File: src/rtl/ahb_decoder_mux_pkg.sv
// Shared AHB-Lite codes and types for the decoder/mux slice.
package ahb_decoder_mux_pkg;
  localparam logic [1:0] HTRANS_IDLE   = 2'b00;
  localparam logic [1:0] HTRANS_BUSY   = 2'b01;
  localparam logic [1:0] HTRANS_NONSEQ = 2'b10;
  localparam logic [1:0] HTRANS_SEQ    = 2'b11;

  localparam logic [1:0] HRESP_OKAY  = 2'b00;
  localparam logic [1:0] HRESP_ERROR = 2'b01;
  localparam logic [1:0] HRESP_RETRY = 2'b10;
  localparam logic [1:0] HRESP_SPLIT = 2'b11;

  localparam int MAX_SLV = 8;

  typedef enum logic [1:0] {D_OKAY, D_ERR1, D_ERR2} dflt_state_e;

  // Data-phase owner: either the default slave or slot idx.
  typedef struct packed {
    logic       dflt;
    logic [2:0] idx;
  } dsel_t;

  localparam dsel_t DSEL_RST = '{dflt: 1'b1, idx: 3'd0};
endpackage

File: src/rtl/ahb_decoder_mux_if.sv
// Bus bundle between the master side, the slave slots and the decoder/mux.
interface ahb_decoder_mux_if #(parameter int NUM_SLV = 8);
  logic [31:0]           HADDR;
  logic [1:0]            HTRANS;
  logic [NUM_SLV-1:0]    HSEL;
  logic [NUM_SLV-1:0]    s_HREADY;
  logic [2*NUM_SLV-1:0]  s_HRESP;
  logic [32*NUM_SLV-1:0] s_HRDATA;
  logic                  HREADY;
  logic [1:0]            HRESP;
  logic [31:0]           HRDATA;
  logic [7:0]            err_cnt;

  modport master (
    output HADDR, HTRANS, s_HREADY, s_HRESP, s_HRDATA,
    input  HSEL, HREADY, HRESP, HRDATA, err_cnt
  );
  modport slave (
    input  HADDR, HTRANS, s_HREADY, s_HRESP, s_HRDATA,
    output HSEL, HREADY, HRESP, HRDATA, err_cnt
  );
endinterface

File: src/rtl/ahb_decoder_mux_default_slave.sv
// Default slave: two-cycle ERROR for active transfers into unmapped space,
// plus a saturating count of those errors.
module ahb_default_slave
  import ahb_decoder_mux_pkg::*;
(
  input  logic       HCLK,
  input  logic       HRESETn,
  input  logic       sel,
  input  logic [1:0] HTRANS,
  output logic       ready,
  output logic [1:0] resp,
  output logic [7:0] err_cnt
);
  dflt_state_e state, nxt;
  logic unused_trans0;
  assign unused_trans0 = HTRANS[0];

  always_ff @(posedge HCLK or negedge HRESETn) begin
    if (!HRESETn) state <= D_OKAY;
    else          state <= nxt;
  end

  always_comb begin
    nxt   = state;
    ready = 1'b1;
    resp  = HRESP_OKAY;
    case (state)
      D_OKAY: if (sel && HTRANS[1]) nxt = D_ERR1;
      D_ERR1: begin
        ready = 1'b0;
        resp  = HRESP_ERROR;
        nxt   = D_ERR2;
      end
      D_ERR2: begin
        resp = HRESP_ERROR;
        nxt  = (sel && HTRANS[1]) ? D_ERR1 : D_OKAY;
      end
      default: nxt = D_OKAY;
    endcase
  end

  // D_ERR1 always exits, so nxt==D_ERR1 marks exactly one entry per error.
  always_ff @(posedge HCLK or negedge HRESETn) begin
    if (!HRESETn)                           err_cnt <= 8'h00;
    else if (nxt == D_ERR1 && err_cnt != 8'hFF) err_cnt <= err_cnt + 8'h01;
  end
endmodule

File: src/rtl/ahb_decoder_mux.sv
// AHB-Lite address decoder and data-phase response mux with an internal
// default slave for unmapped or disabled slots.
module ahb_decoder_mux
  import ahb_decoder_mux_pkg::*;
#(
  parameter int         NUM_SLV = 8,
  parameter int         SEL_LSB = 16,
  parameter logic [7:0] SLV_EN  = 8'hFF
) (
  input  logic           HCLK,
  input  logic           HRESETn,
  ahb_decoder_mux_if.slave bus
);
  logic [2:0]  idx;
  logic        hit;
  dsel_t       dsel;
  logic        d_ready;
  logic [1:0]  d_resp;

  logic [MAX_SLV-1:0]       rdy_a;
  logic [MAX_SLV-1:0][1:0]  rsp_a;
  logic [MAX_SLV-1:0][31:0] dat_a;

  logic unused_addr;
  assign unused_addr = ^bus.HADDR[SEL_LSB-1:0];

  assign idx = bus.HADDR[SEL_LSB+2:SEL_LSB];
  assign hit = ((bus.HADDR >> (SEL_LSB + 3)) == 32'd0) &&
               (int'(idx) < NUM_SLV) && SLV_EN[idx];

  // Unpopulated array entries tie to 0 so the mux index never leaves range.
  for (genvar i = 0; i < MAX_SLV; i++) begin : g_slot
    if (i < NUM_SLV) begin : g_on
      assign bus.HSEL[i] = hit && (idx == 3'(i));
      assign rdy_a[i]    = bus.s_HREADY[i];
      assign rsp_a[i]    = bus.s_HRESP[2*i +: 2];
      assign dat_a[i]    = bus.s_HRDATA[32*i +: 32];
    end else begin : g_off
      assign rdy_a[i] = 1'b0;
      assign rsp_a[i] = 2'b00;
      assign dat_a[i] = 32'h0;
    end
  end

  always_ff @(posedge HCLK or negedge HRESETn) begin
    if (!HRESETn)        dsel <= DSEL_RST;
    else if (bus.HREADY) dsel <= '{dflt: !hit, idx: idx};
  end

  always_comb begin
    bus.HREADY = d_ready;
    bus.HRESP  = d_resp;
    bus.HRDATA = 32'h0;
    if (!dsel.dflt) begin
      bus.HREADY = rdy_a[dsel.idx];
      bus.HRESP  = rsp_a[dsel.idx];
      bus.HRDATA = dat_a[dsel.idx];
    end
  end

  ahb_default_slave u_dflt (
    .HCLK    (HCLK),
    .HRESETn (HRESETn),
    .sel     (bus.HREADY && !hit),
    .HTRANS  (bus.HTRANS),
    .ready   (d_ready),
    .resp    (d_resp),
    .err_cnt (bus.err_cnt)
  );
endmodule

File: src/flat_wrapper.sv
// flat-port wrapper written by rule: the top's interface ports become plain ports
module ahb_decoder_mux_flat import ahb_decoder_mux_pkg::*;
#(
  parameter int         NUM_SLV = 8,
  parameter int         SEL_LSB = 16,
  parameter logic [7:0] SLV_EN  = 8'hFF
)
  (HCLK, HRESETn, bus_HADDR, bus_HTRANS, bus_s_HREADY, bus_s_HRESP, bus_s_HRDATA, bus_HSEL, bus_HREADY, bus_HRESP, bus_HRDATA, bus_err_cnt);
  ahb_decoder_mux_if #(.NUM_SLV(NUM_SLV)) bus_i ();
  input  logic HCLK;
  input  logic HRESETn;
  input wire logic [$bits(bus_i.HADDR)-1:0] bus_HADDR;
  input wire logic [$bits(bus_i.HTRANS)-1:0] bus_HTRANS;
  input wire logic [$bits(bus_i.s_HREADY)-1:0] bus_s_HREADY;
  input wire logic [$bits(bus_i.s_HRESP)-1:0] bus_s_HRESP;
  input wire logic [$bits(bus_i.s_HRDATA)-1:0] bus_s_HRDATA;
  output wire logic [$bits(bus_i.HSEL)-1:0] bus_HSEL;
  output wire logic [$bits(bus_i.HREADY)-1:0] bus_HREADY;
  output wire logic [$bits(bus_i.HRESP)-1:0] bus_HRESP;
  output wire logic [$bits(bus_i.HRDATA)-1:0] bus_HRDATA;
  output wire logic [$bits(bus_i.err_cnt)-1:0] bus_err_cnt;
  assign bus_i.HADDR = bus_HADDR;
  assign bus_i.HTRANS = bus_HTRANS;
  assign bus_i.s_HREADY = bus_s_HREADY;
  assign bus_i.s_HRESP = bus_s_HRESP;
  assign bus_i.s_HRDATA = bus_s_HRDATA;
  assign bus_HSEL = bus_i.HSEL;
  assign bus_HREADY = bus_i.HREADY;
  assign bus_HRESP = bus_i.HRESP;
  assign bus_HRDATA = bus_i.HRDATA;
  assign bus_err_cnt = bus_i.err_cnt;
  ahb_decoder_mux #(.NUM_SLV(NUM_SLV), .SEL_LSB(SEL_LSB), .SLV_EN(SLV_EN)) u_core (.HCLK(HCLK), .HRESETn(HRESETn), .bus(bus_i));
endmodule
File: config.mk
export PLATFORM = ihp-sg13g2
export DESIGN_NAME = ahb_decoder_mux_flat
export DESIGN_NICKNAME = d
export VERILOG_FILES = /design/src/rtl/ahb_decoder_mux_pkg.sv /design/src/rtl/ahb_decoder_mux_if.sv /design/src/rtl/ahb_decoder_mux_default_slave.sv /design/src/rtl/ahb_decoder_mux.sv /design/src/flat_wrapper.sv
export SDC_FILE = /design/constraint.sdc
export NUM_CORES = 1
export LEC_CHECK = 0
export ABC_AREA = 0
export BUFFER_PORTS_ARGS = -buffer_cell sg13g2_buf_1
export CAP_MARGIN = 5
export CELL_PAD_IN_SITES_DETAIL_PLACEMENT = 1
export CELL_PAD_IN_SITES_GLOBAL_PLACEMENT = 2
export CORE_MARGIN = 20
export CORE_UTILIZATION = 19
export CTS_CLUSTER_SIZE = 5
export DETAILED_ROUTE_END_ITERATION = 16
export HOLD_SLACK_MARGIN = 0.15
export PLACE_DENSITY_LB_ADDON = 0.1
export SLEW_MARGIN = 0
export SYNTH_ARGS = -nofsm -noshare
export SYNTH_HDL_FRONTEND = slang
export SYNTH_SLANG_ARGS = --single-unit
File: constraint.sdc
create_clock -name HCLK -period 1.1 [get_ports HCLK]
set_input_delay 0.055 -clock HCLK [delete_from_list [all_inputs] [get_ports HCLK]]
set_output_delay 0.055 -clock HCLK [all_outputs]
set_load 0.01 [all_outputs]
After elaboration in Yosys (flattened, before gate mapping)
Memories as Yosys holds them, arrays and structs flattened.
Cells that the tools add are included.
{"block": "totals", "register_bits": 14, "latchBits": 0, "mem_bits_rw": 0, "rom_bits": 8, "in_bits": 316, "output_inout_bits": 51, "n_memories": 1}
{"memory": "(name not given)", "depth": 8, "word_bits": 1, "read_ports": 1, "rd_clocked_by_memory_dff": 0, "write_ports": 0, "line": "ahb_decoder_mux.sv:29", "text": "(int'(idx) < NUM_SLV) && SLV_EN[idx];"}
{"block": "classes", "add_sub_neg": 1, "multipliers": 0, "div": 0, "n_lt_le_gt_ge": 2, "eq_ne": 11, "shift": 0, "mux": 15, "bitwise_logic": 0, "reduce_logical": 17}
{"op": "binary-select mux 32 bit (select 3 bit)", "count": 1}
{"op": "two-way mux 32 bit", "count": 2}
{"op": "zero test 32 bit", "count": 1}
{"op": "== test 3 bit (second input constant)", "count": 4}
{"op": "logical AND 1 bit", "count": 12}
{"op": "adder 8 x 1 -> 8 bit (second input constant)", "count": 1}
{"op": "< comparator 3 x 4 -> 1 bit (second input constant)", "count": 2}
{"op": "inequality test 8 bit (second input constant)", "count": 1}
{"op": "binary-select mux 2 bit (select 3 bit)", "count": 1}
{"op": "== test 3 x 2 -> 1 bit (second input constant)", "count": 2}
{"op": "two-way mux 1 bit", "count": 6}
{"op": "two-way mux 2 bit", "count": 3}
{"op": "case mux 2 bit (3 select lines)", "count": 1}
{"op": "== test 2 x 1 -> 1 bit (second input constant)", "count": 2}
{"op": "binary-select mux 1 bit (select 3 bit)", "count": 1}
{"op": "== test 3 x 1 -> 1 bit (second input constant)", "count": 1}
{"op": "zero test 3 bit", "count": 1}
{"op": "== test 2 bit (second input constant)", "count": 1}
{"op": "zero test 2 bit", "count": 1}
{"op": "OR reduction 2 bit", "count": 1}
{"op": "zero test 1 bit", "count": 1}

Longest topological paths before layout
Gate-level depths: netlist (run 1).
{"block": "depth", "ltp_word": 10, "mapped_depth": 7, "depth_no_buf": 5}

Cells and area by module
Synthesis (run 1) repeated with hierarchy kept, for this count alone.
{"block": "hier_totals", "hier_cells": 284, "area_unflattened_um2": 5238.2}
{"mod": "ahb_decoder_mux", "instances": 1, "cells_per_inst": 235, "area_per_inst_um2": 4347.3, "seq_area_each_um2": 196.0}
{"mod": "ahb_default_slave", "instances": 1, "cells_per_inst": 49, "area_per_inst_um2": 890.9, "seq_area_each_um2": 489.9}

Worst setup path after synthesis (run 1)
No wires, ideal clock.
{"block": "synth_timing", "kind": "register to register", "from": "register u_core.u_dflt.err_cnt[1]", "to": "register u_core.u_dflt.err_cnt[1]", "arrival_ps": 962, "path_slack_ps": 8, "path_stages_with_launch": 7, "path_buffers": 1, "path_cell_list": "dfrbpq_1 > nand4_1 > or2_1 > buf_4 > nor3_2 > nor4_1 > xor2_1"}
{"block": "synth_between", "elab_chain_len": 2, "word_cells_on_any_way": 3}
{"element": "start: declaration", "line": "ahb_decoder_mux_default_slave.sv:12", "text": "output logic [7:0] err_cnt"}
{"element": "start signal: assignment", "line": "ahb_decoder_mux_default_slave.sv:45", "text": "else if (nxt == D_ERR1 && err_cnt != 8'hFF) err_cnt <= err_cnt + 8'h01;"}
{"element": "branches (longest 2 deep; another with adder 8 x 1 -> 8 bit)"}
Parallel ways; which one is timed is not known.
A chain may end at the register's enable or synchronous reset.

Worst setup path in the final report (run 1)
{"block": "layout_timing", "from": "register u_core.dsel[2] (netlist name)", "to": "output port bus_HRDATA[5]"}
{"block": "layout_between", "elab_chain_len": 3}
{"element": "start: declaration", "line": "ahb_decoder_mux.sv:16", "text": "dsel_t dsel;"}
{"element": "start signal: assignment", "line": "ahb_decoder_mux.sv:47", "text": "else if (bus.HREADY) dsel <= '{dflt: !hit, idx: idx};"}
{"element": "binary-select mux 32 bit (select 3 bit)", "line": "ahb_decoder_mux.sv:57", "text": "bus.HRDATA = dat_a[dsel.idx];"}
{"element": "two-way mux 32 bit (not written as such)", "line": "ahb_decoder_mux.sv:57"}
{"element": "two-way mux 32 bit", "line": "ahb_decoder_mux.sv:54", "text": "if (!dsel.dflt) begin"}
{"element": "end: declaration", "line": "flat_wrapper.sv:20", "text": "output wire logic [$bits(bus_i.HRDATA)-1:0] bus_HRDATA;"}
Every way passes these cells. The select of a mux whose other input is x is not followed.

==> run metrics, run 1 <==
synthesized net count 560; Die Span X approximately 210 um; max_slew headroom 88.2%; RSZ-0062 raised after global routing true; clk buf depth 2; skew final 1.78 ps; Root Driver buf_8; Post-Layout Cell Count 635; critical path capture point type primary output; average cell area after synthesis 21.6 um^2; # clock sinks 14; CTS Buf Count 3; RR Startpoint u_core.dsel[2]$_DFFE_PN0P_; GRT Total Usage 7.70%; highest metal used Metal4; routed wl Metal4 203 um; Synth Warn # 1; max-fanout violation count 0; slew at the pin closest to its max-slew limit between 200 and 300 ps; Final Hold Vio Count 0; min cycle time layout 1240 ps; power per cell area 363 mW/mm^2; Worst Setup Start Kind register; Simple-Gate Fraction of Synth Area 13.2%; setup violators final 47; max cap viols 0; largest net degree at the start of global routing 9; Worst Path Required 1040 ps; CP arrival approximately 1200 ps; Starting Density roughly a fifth; Die Height approximately 210 um; FF/Latch Area 691 um^2; tap cells 0; worst setup path class register to primary output; compound-cell area share of the yosys netlist less than 1%; detailed placement HPWL around 24,000 um; fmax 806 MHz; Final Max Slew Viols 0; DR iter-0 viols 128; Worst Setup SP u_core.dsel[2]$_DFFE_PN0P_; Layout Utilization roughly a third; Metal2 wire length between 10,000 and 15,000 um; P&R area growth vs syn 66.2%; critical path fanouts, max 7; Post-synth top flop dfrbpq_1; worst hold start bus_HADDR[16]; CTS tree done; H-Tree Depth 1; PnR worst setup slack -141 ps; ANT cells 0; aggregate global routing overflow 0; number of global-route vias before repair 4,143; vias 3,520; initial antenna violation count 0; power consumption 3.18 mW; Inst Count DP between 600 and 700; row count 43; worst path cell trace buf_8 -> buf_16 -> buf_16 -> mux4_1 -> mux2_1 -> and2_1 -> buf_2; outcome finished, violations left; first-pass GRT wire length 35,800 um; clk slew on worst S/H paths about 30 ps; Pleak 1140 nW; delay-heaviest family, CP multiplexers; Routed WL per cell 41.0 um; largest stage delay on the critical path 250 ps; Core Footprint 0.0270 mm^2; most repeated library cell on the critical path buf_16; mux contribution to synthesized area roughly 64%; die area 0.0427 mm^2; vias per inst between 5 and 6; Fill cells 2,005; xor and xnor area share after synthesis under 10%; Multi-input gate area 0.00424 mm^2; Syn Std Cell Area 0.00527 mm^2; slowest CP cell dfrbpq_2; clock latency on the worst-skew pair 130 ps; sequential share of the synthesized area roughly an eighth; Final period util 113%; Syn Inst Count 244; worst path bufs/invs 4; Metal3 wire length around 12,000 um; total wire length 26,000 um; library cells used by synthesis 23; Residual DRC 0; I/O Buffers ~350; weighted congestion at the end of routability-driven global placement 0.622; Ports 367; share of layout cells above drive strength 1 around an eighth; Worst Hold Class primary input to register; Synth Register Bits 14; largest family of logic cells by synthesized area multiplexers; IR drop worst, VDD 3.53 mV; drt first pass iters 4; Final nets 953; failing checks setup timing; post-route ant nets 0
[Yosys cell counts (3+ instances only)]
cell type  count  share of area [%]
mux4_1        69                 50
mux2_1        42                 14
and2_1        33                5.7
buf_1         14                1.9
dfrbpq_1      14                 13
inv_1          9               0.93
nor4_1         9                1.9
buf_2          7                1.2
nor3_1         7                1.2
nand2_1        6               0.83
buf_4          5                1.4
buf_8          4                1.8
nor2_1         4               0.55
xnor2_1        4                1.1
nor4_2         3                1.2
xor2_1         3               0.83
[where the power goes]
part           total, mW  internal [mW]  switching (mW)
clock network      0.330          0.202           0.127
registers          0.962          0.896          0.0663
logic               1.89           1.21           0.680
[registers in the layout, indices dropped and copies added, names as in the netlist]
register and flops:
u_core.dsel 4, u_core.u_dflt.state 2, u_core.u_dflt.err_cnt 8
[final cells by class]
type                    count  area share, %
multi-input cells         191           48.4
repair buffers            418           42.4
flip-flops and latches     14           7.88
clock buffers               3          0.807
inverters                   9          0.559
[per-stage QoR]
stage | setup slack, ps | TNS (ps) | hold slack (ps) | area (um^2)
detailed placement | -186 | -6340 | 253 | 8160
floorplan | 7.77 | 0 | 149 | 5270
CTS | -141 | -4930 | 195 | 8770
global route | -205 | -7730 | 217 | 8770
global placement | -144 | -5000 | 251 | 8160
finish | -141 | -4380 | 197 | 8770
[cell families after synthesis]
kind of cell,count (synthesis)
and+or+nand+nor,71
buffers and inverters,39
xor gates and xnor gates,7
muxes,111
DFF,14
AOI/OAI and AO/OA,2
[layer usage]
| layer | GRT usage, % | up-vias |
|---|---|---|
| Metal5 | 0 | - |
| Metal4 | 0.0841 | 0 |
| Metal3 | 12.3 | 16 |
| Metal2 | 19.2 | 1649 |
| Metal1 | - | 1855 |
[repair_timing]
item / 4_1_cts / 5_1_grt
gates resized for setup: 62 / 10
pin swaps: 3 / 2
hold endpoints to repair: 1 / 0
endpoints found under the setup margin: 46 / 48
setup buffers: 11 / 2
hold buffers: 1 / 0
[placed cells by master, fill, tap and decap left out, drive strengths merged]
cell / instances
buf: 420
mux4: 69
mux2: 42
and2: 33
dfrbpq: 14
nor4: 12
inv: 9
nor3: 8
nand2: 6
nor2: 5
xnor2: 4
xor2: 3
o21ai: 2
nand4: 2
nand3: 2
or2: 2
nor2b: 1
dlygate4sd3: 1
[path summary, 6_finish.rpt]
path | cells past startpoint | end | slack (ps)
setup / recovery | 7 | bus_HRDATA[5] | -140
hold / removal | 2 | u_core.dsel[0]$_DFFE_PN0P_ | 200
setup reg to reg | 7 | u_core.u_dflt.err_cnt[5]$_DFFE_PN0P_ | -130
hold reg to reg | 1 | u_core.u_dflt.state[1]$_DFF_PN0_ | 270
max in group asynchronous | 2 | u_core.dsel[3]$_DFFE_PN1P_ | 620
min in group asynchronous | 1 | u_core.u_dflt.err_cnt[2]$_DFFE_PN0P_ | 270
Note: power is estimated with default switching activity, not from simulation.
==> run 2, diff against run 1 <==
- CELL_PAD_IN_SITES_DETAIL_PLACEMENT: 1 -> 0
- CELL_PAD_IN_SITES_GLOBAL_PLACEMENT: 2 -> 1
- CORE_UTILIZATION: 19 -> 24
==> run metrics, run 2 (synthesis gave the netlist of run 1 again) <==
outcome finished, violations left; failing checks setup timing; Hold WS 212 ps; I/O Buffers about 350; critical path capture point type primary output; Post-Layout Cell Count around 630; Final Max Slew Viols 0; setup violators final 42; worst hold path endpoint u_core.dsel[1]$_DFFE_PN0P_; power per cell area approximately 360 mW/mm^2; worst hold start bus_HADDR[17]; delay-heaviest family, CP multiplexers; Top Registers u_core.u_dflt.err_cnt x8, u_core.dsel x4, u_core.u_dflt.state x2; Largest Register u_core.u_dflt.err_cnt; Worst Path Required 1040 ps; clock latency on the worst-skew pair roughly 130 ps; number of global-route vias before repair roughly 4,100; die area 0.0354 mm^2; clk slew on worst S/H paths 30 ps; max cap viols 0; worst path bufs/invs 3; tap cells 0; Layout Utilization just over 40%; most frequent cells in the layout 347 x buf_1, 69 x mux4_1, 42 x mux2_1, 33 x and2_1, 30 x buf_2; most repeated library cell on the critical path buf_2; RSZ-0062 raised after global routing true; max FFs per register 8; Ports roughly 370; vias per inst 5.56; weighted congestion at the end of routability-driven global placement 0.681; DR iter-0 viols 103; Root Driver buf_8; dpl cell area 0.00813 mm^2; Starting Density between 20% and 30%; Final nets approximately 940; PnR worst setup slack -80.6 ps; ANT cells 0; P&R area growth vs syn 65.1%; H-Tree Depth 1; slowest CP cell dfrbpq_2; Post-Place Worst Slack -474 ps; r2r setup slk -70 ps; critical path fanouts, max 5; Worst Setup Start Kind register; CTS Buf Count 3; power consumption 3.13 mW; largest stage delay on the critical path ~220 ps; GRT Total Usage approximately 8.8%; slew at the pin closest to its max-slew limit roughly 200 ps; Fin Setup TNS -1510 ps; Die Height 188 um; Inst Count DP slightly above 600; most common cell after layout, fill and taps aside buf_1; IR drop worst, VDD 8.58 mV; fmax 847 MHz; Residual DRC 0; CP arrival about 1100 ps; detailed placement HPWL 22,000 um; RR Startpoint u_core.dsel[2]$_DFFE_PN0P_; Worst R2R Path Depth 7; largest net degree at the start of global routing 9; first-pass GRT wire length 34,500 um; Routed WL per cell 38.7 um; max_slew headroom 92.2%; row count 38; Fill cells 1,338; Final Instance Area 0.00871 mm^2; vias about 3,500; Final period util 107%; share of layout cells above drive strength 1 12.6%; aggregate global routing overflow 0; drt first pass iters 4; post-route ant nets 0; CTS tree done; worst path cell trace buf_8 -> mux2_1 -> mux4_1 -> nor2b_2 -> buf_2 -> nor2_2 -> buf_2; clk buf depth 2; total wire length 24,200 um; skew final 1.14 ps; FF-to-FF End u_core.u_dflt.err_cnt[6]$_DFFE_PN0P_; Worst Hold Class primary input to register; Hold Path Depth 2; Final Hold Vio Count 0; max-fanout violation count 0; worst setup path class register to primary output; Die Span X 188 um; # clock sinks 14; initial antenna violation count 0; Core Footprint 0.0212 mm^2; Pleak between 800 and 900 nW; min cycle time layout 1180 ps
==> run 2: cell count changes in the layout (fill, tap and decap cells not counted) <==
cell	change
buf_2	-5
nor4_1	-1
nand2_2	+1
buf_4	+6
buf_8	-3
buf_1	-7
nor3_1	-1
nand2_1	-1
nor3_2	+1
nor4_2	+1
==> run 2: cell type report <==
| type | instances | area (um^2) | share of cell area, % |
|---|---|---|---|
| Timing Repair Buffer | 409 | 3640 | 41.8 |
| Sequential cell | 14 | 691 | 7.94 |
| Multi-Input combinational cell | 191 | 4260 | 48.9 |
| Clock buffer | 3 | 70.8 | 0.813 |
| Inverter | 9 | 49.0 | 0.562 |
==> run 2: metal layers <==
metal	global-route usage, %	vias to the layer above	routed length [um]	part of all wire [%]
Metal2	20.6	1613	12000	49
Metal3	15.3	30	12000	50
Metal4	0	0	213	0.88
Metal5	0	-	0	0
Metal1	-	1836	-	-
==> run 2: power by group <==
| group | switching, mW | internal, mW |
|---|---|---|
| logic | 0.657 | 1.20 |
| registers | 0.0611 | 0.896 |
| clock network | 0.114 | 0.201 |
==> run 2: worst max-delay path by stage <==
| stage | depth (start not counted) | slack, ps | endpoint | startpoint |
|---|---|---|---|---|
| global placement | 6 | -110 | bus_HRDATA[12] | u_core.dsel[2]$_DFFE_PN0P_ |
| floorplan | 6 | 8 | u_core.u_dflt.err_cnt[1]$_DFFE_PN0P_ | u_core.u_dflt.err_cnt[1]$_DFFE_PN0P_ |
| global route | 7 | -130 | bus_HRDATA[6] | u_core.dsel[2]$_DFFE_PN0P_ |
| detailed placement | 7 | -470 | bus_HRDATA[8] | u_core.dsel[2]$_DFFE_PN0P_ |
| CTS | 7 | -100 | bus_HRDATA[13] | u_core.dsel[2]$_DFFE_PN0P_ |
| finish | 7 | -80 | bus_HREADY | u_core.dsel[2]$_DFFE_PN0P_ |
==> run 2: repair_timing <==
| action | in CTS | in global routing |
|---|---|---|
| endpoints found under the hold margin | 1 | 0 |
| hold buffers | 1 | 0 |
| setup endpoints to repair | 47 | 52 |
| resized for setup | 62 | 8 |
| setup buffers | 6 | 3 |
| pin swaps | 13 | 6 |
==> run 3, diff against run 2 <==
- CORE_UTILIZATION: 24 -> 25
- CTS_BUF_LIST: default -> sg13g2_buf_8
==> run metrics, run 3 (synthesis gave the netlist of run 1 again) <==
outcome finished, violations left; failing checks setup timing; Pleak about 760 nW; # clock sinks 14; Final Hold Vio Count 0; Final Instance Area 0.00903 mm^2; vias per inst approximately 5.5; fmax roughly 800 MHz; PnR worst setup slack -118 ps; RSZ-0062 raised after global routing true; GRT Total Usage under 10%; Die Span X 185 um; weighted congestion at the end of routability-driven global placement 0.603; clock latency on the worst-skew pair 130 ps; Hold Path Depth 2; slew at the pin closest to its max-slew limit 226 ps; setup violators final 45; worst hold start bus_HADDR[17]; Worst Hold Class primary input to register; largest net degree at the start of global routing 9; dpl cell area a little over 0.008 mm^2; Starting Density 26.0%; power per cell area 356 mW/mm^2; Final Max Slew Viols 0; Largest Register u_core.u_dflt.err_cnt; drt first pass iters 4; aggregate global routing overflow 0; Worst Setup Start Kind register; row count 37; Die Height about 190 um; share of layout cells above drive strength 1 15.2%; max FFs per register 8; clk slew on worst S/H paths 30 ps; Worst R2R Path Depth 7; Core Footprint 0.0203 mm^2; Ports 367; H-Tree Depth 1; worst hold path endpoint u_core.dsel[1]$_DFFE_PN0P_; CTS tree done; Top Registers u_core.u_dflt.err_cnt x8, u_core.dsel x4, u_core.u_dflt.state x2; worst setup path class register to primary output; Final period util 111%; Worst Path Required 1040 ps; critical path capture point type primary output; CP arrival 1160 ps; number of global-route vias before repair 4,102; first-pass GRT wire length 33,400 um; vias 3,560; tap cells 0; IR drop worst, VDD 10.2 mV; Residual DRC 0; max_slew headroom between 90% and 100%; Root Driver buf_8; post-route ant nets 0; most frequent cells in the layout 348 x buf_1, 69 x mux4_1, 48 x buf_2, 42 x mux2_1, 33 x and2_1; clk buf depth 2; critical path fanouts, max 8; Routed WL per cell 37.4 um; ANT cells 0; max cap viols 0; RR Startpoint u_core.dsel[2]$_DFFE_PN0P_; r2r setup slk -90 ps; die area 0.0343 mm^2; DR iter-0 viols 150; max-fanout violation count 0; Fin Setup TNS -4000 ps; I/O Buffers 349; CTS Buf Count 3; initial antenna violation count 0; P&R area growth vs syn 71.1%; detailed placement HPWL 21,500 um; total wire length ~24,000 um; min cycle time layout 1220 ps; Final nets 963; skew final between 1 and 1.5 ps; FF-to-FF End u_core.u_dflt.err_cnt[6]$_DFFE_PN0P_; most common cell after layout, fill and taps aside buf_1
## run 3: critical path, cell delays in order, from the launching register on
cell and delay, ps:
dfrbpq_2 250, buf_8 110, buf_16 80, buf_16 80, mux4_1 220, mux2_1 120, and2_1 80, buf_2 90
## run 3: metrics by stage
step                      worst slack (ps)  power, mW  instances  hold WS (ps)  utilization (%)
after floorplan                       7.77       2.11        244           149                -
after global placement                -109       2.72        626           261             40.8
after detailed placement              -124       2.74        626           262             40.8
after CTS                             -140       3.17        635           205             43.2
after global routing                  -195       3.40        645           216             44.5
final                                 -118       3.21        645           210             44.5
## run 3: timing repair
item                       in CTS  in global routing
hold endpoints to repair        1                  0
cloned                          0                  0
setup buffers                   5                 11
pin swaps                       7                  3
hold buffers                    1                  0
setup endpoints to repair      50                 52
resized for setup              59                 18
## run 3: final cells by class
| cell class | instances | area, um^2 |
|---|---|---|
| multi-input combinational | 191 | 4270 |
| inverter | 9 | 49.0 |
| fill | 1270 | 11200 |
| clock buffer | 3 | 70.8 |
| sequential | 14 | 691 |
| timing repair buffer | 428 | 3940 |
## run 3: where the power goes
part | total [mW] | switching [mW] | internal [mW]
combinational | 1.93 | 0.671 | 1.26
clock | 0.318 | 0.116 | 0.201
sequential | 0.963 | 0.0667 | 0.896
total | 3.21 | 0.854 | 2.36
## run 3: metal layers
layer	GRT usage, %	vias to the layer above	wire length, um	share of wire (%)
Metal2	21.4	1653	12400	51
Metal4	0.0264	4	207	0.86
Metal1	-	1871	-	-
Metal5	0.155	-	123	0.51
Metal3	14.6	32	11400	47
## run 3: worst max path at each step
stage                                         startpoint                              endpoint  slack, ps  cells past startpoint
global route                  u_core.dsel[2]$_DFFE_PN0P_                        bus_HRDATA[16]       -190                      7
global placement              u_core.dsel[2]$_DFFE_PN0P_                        bus_HRDATA[30]       -110                      7
detailed placement            u_core.dsel[2]$_DFFE_PN0P_                         bus_HRDATA[9]       -120                      7
CTS                           u_core.dsel[2]$_DFFE_PN0P_                        bus_HRDATA[25]       -140                      7
finish                        u_core.dsel[2]$_DFFE_PN0P_                        bus_HRDATA[11]       -120                      7
floorplan           u_core.u_dflt.err_cnt[1]$_DFFE_PN0P_  u_core.u_dflt.err_cnt[1]$_DFFE_PN0P_          8                      6
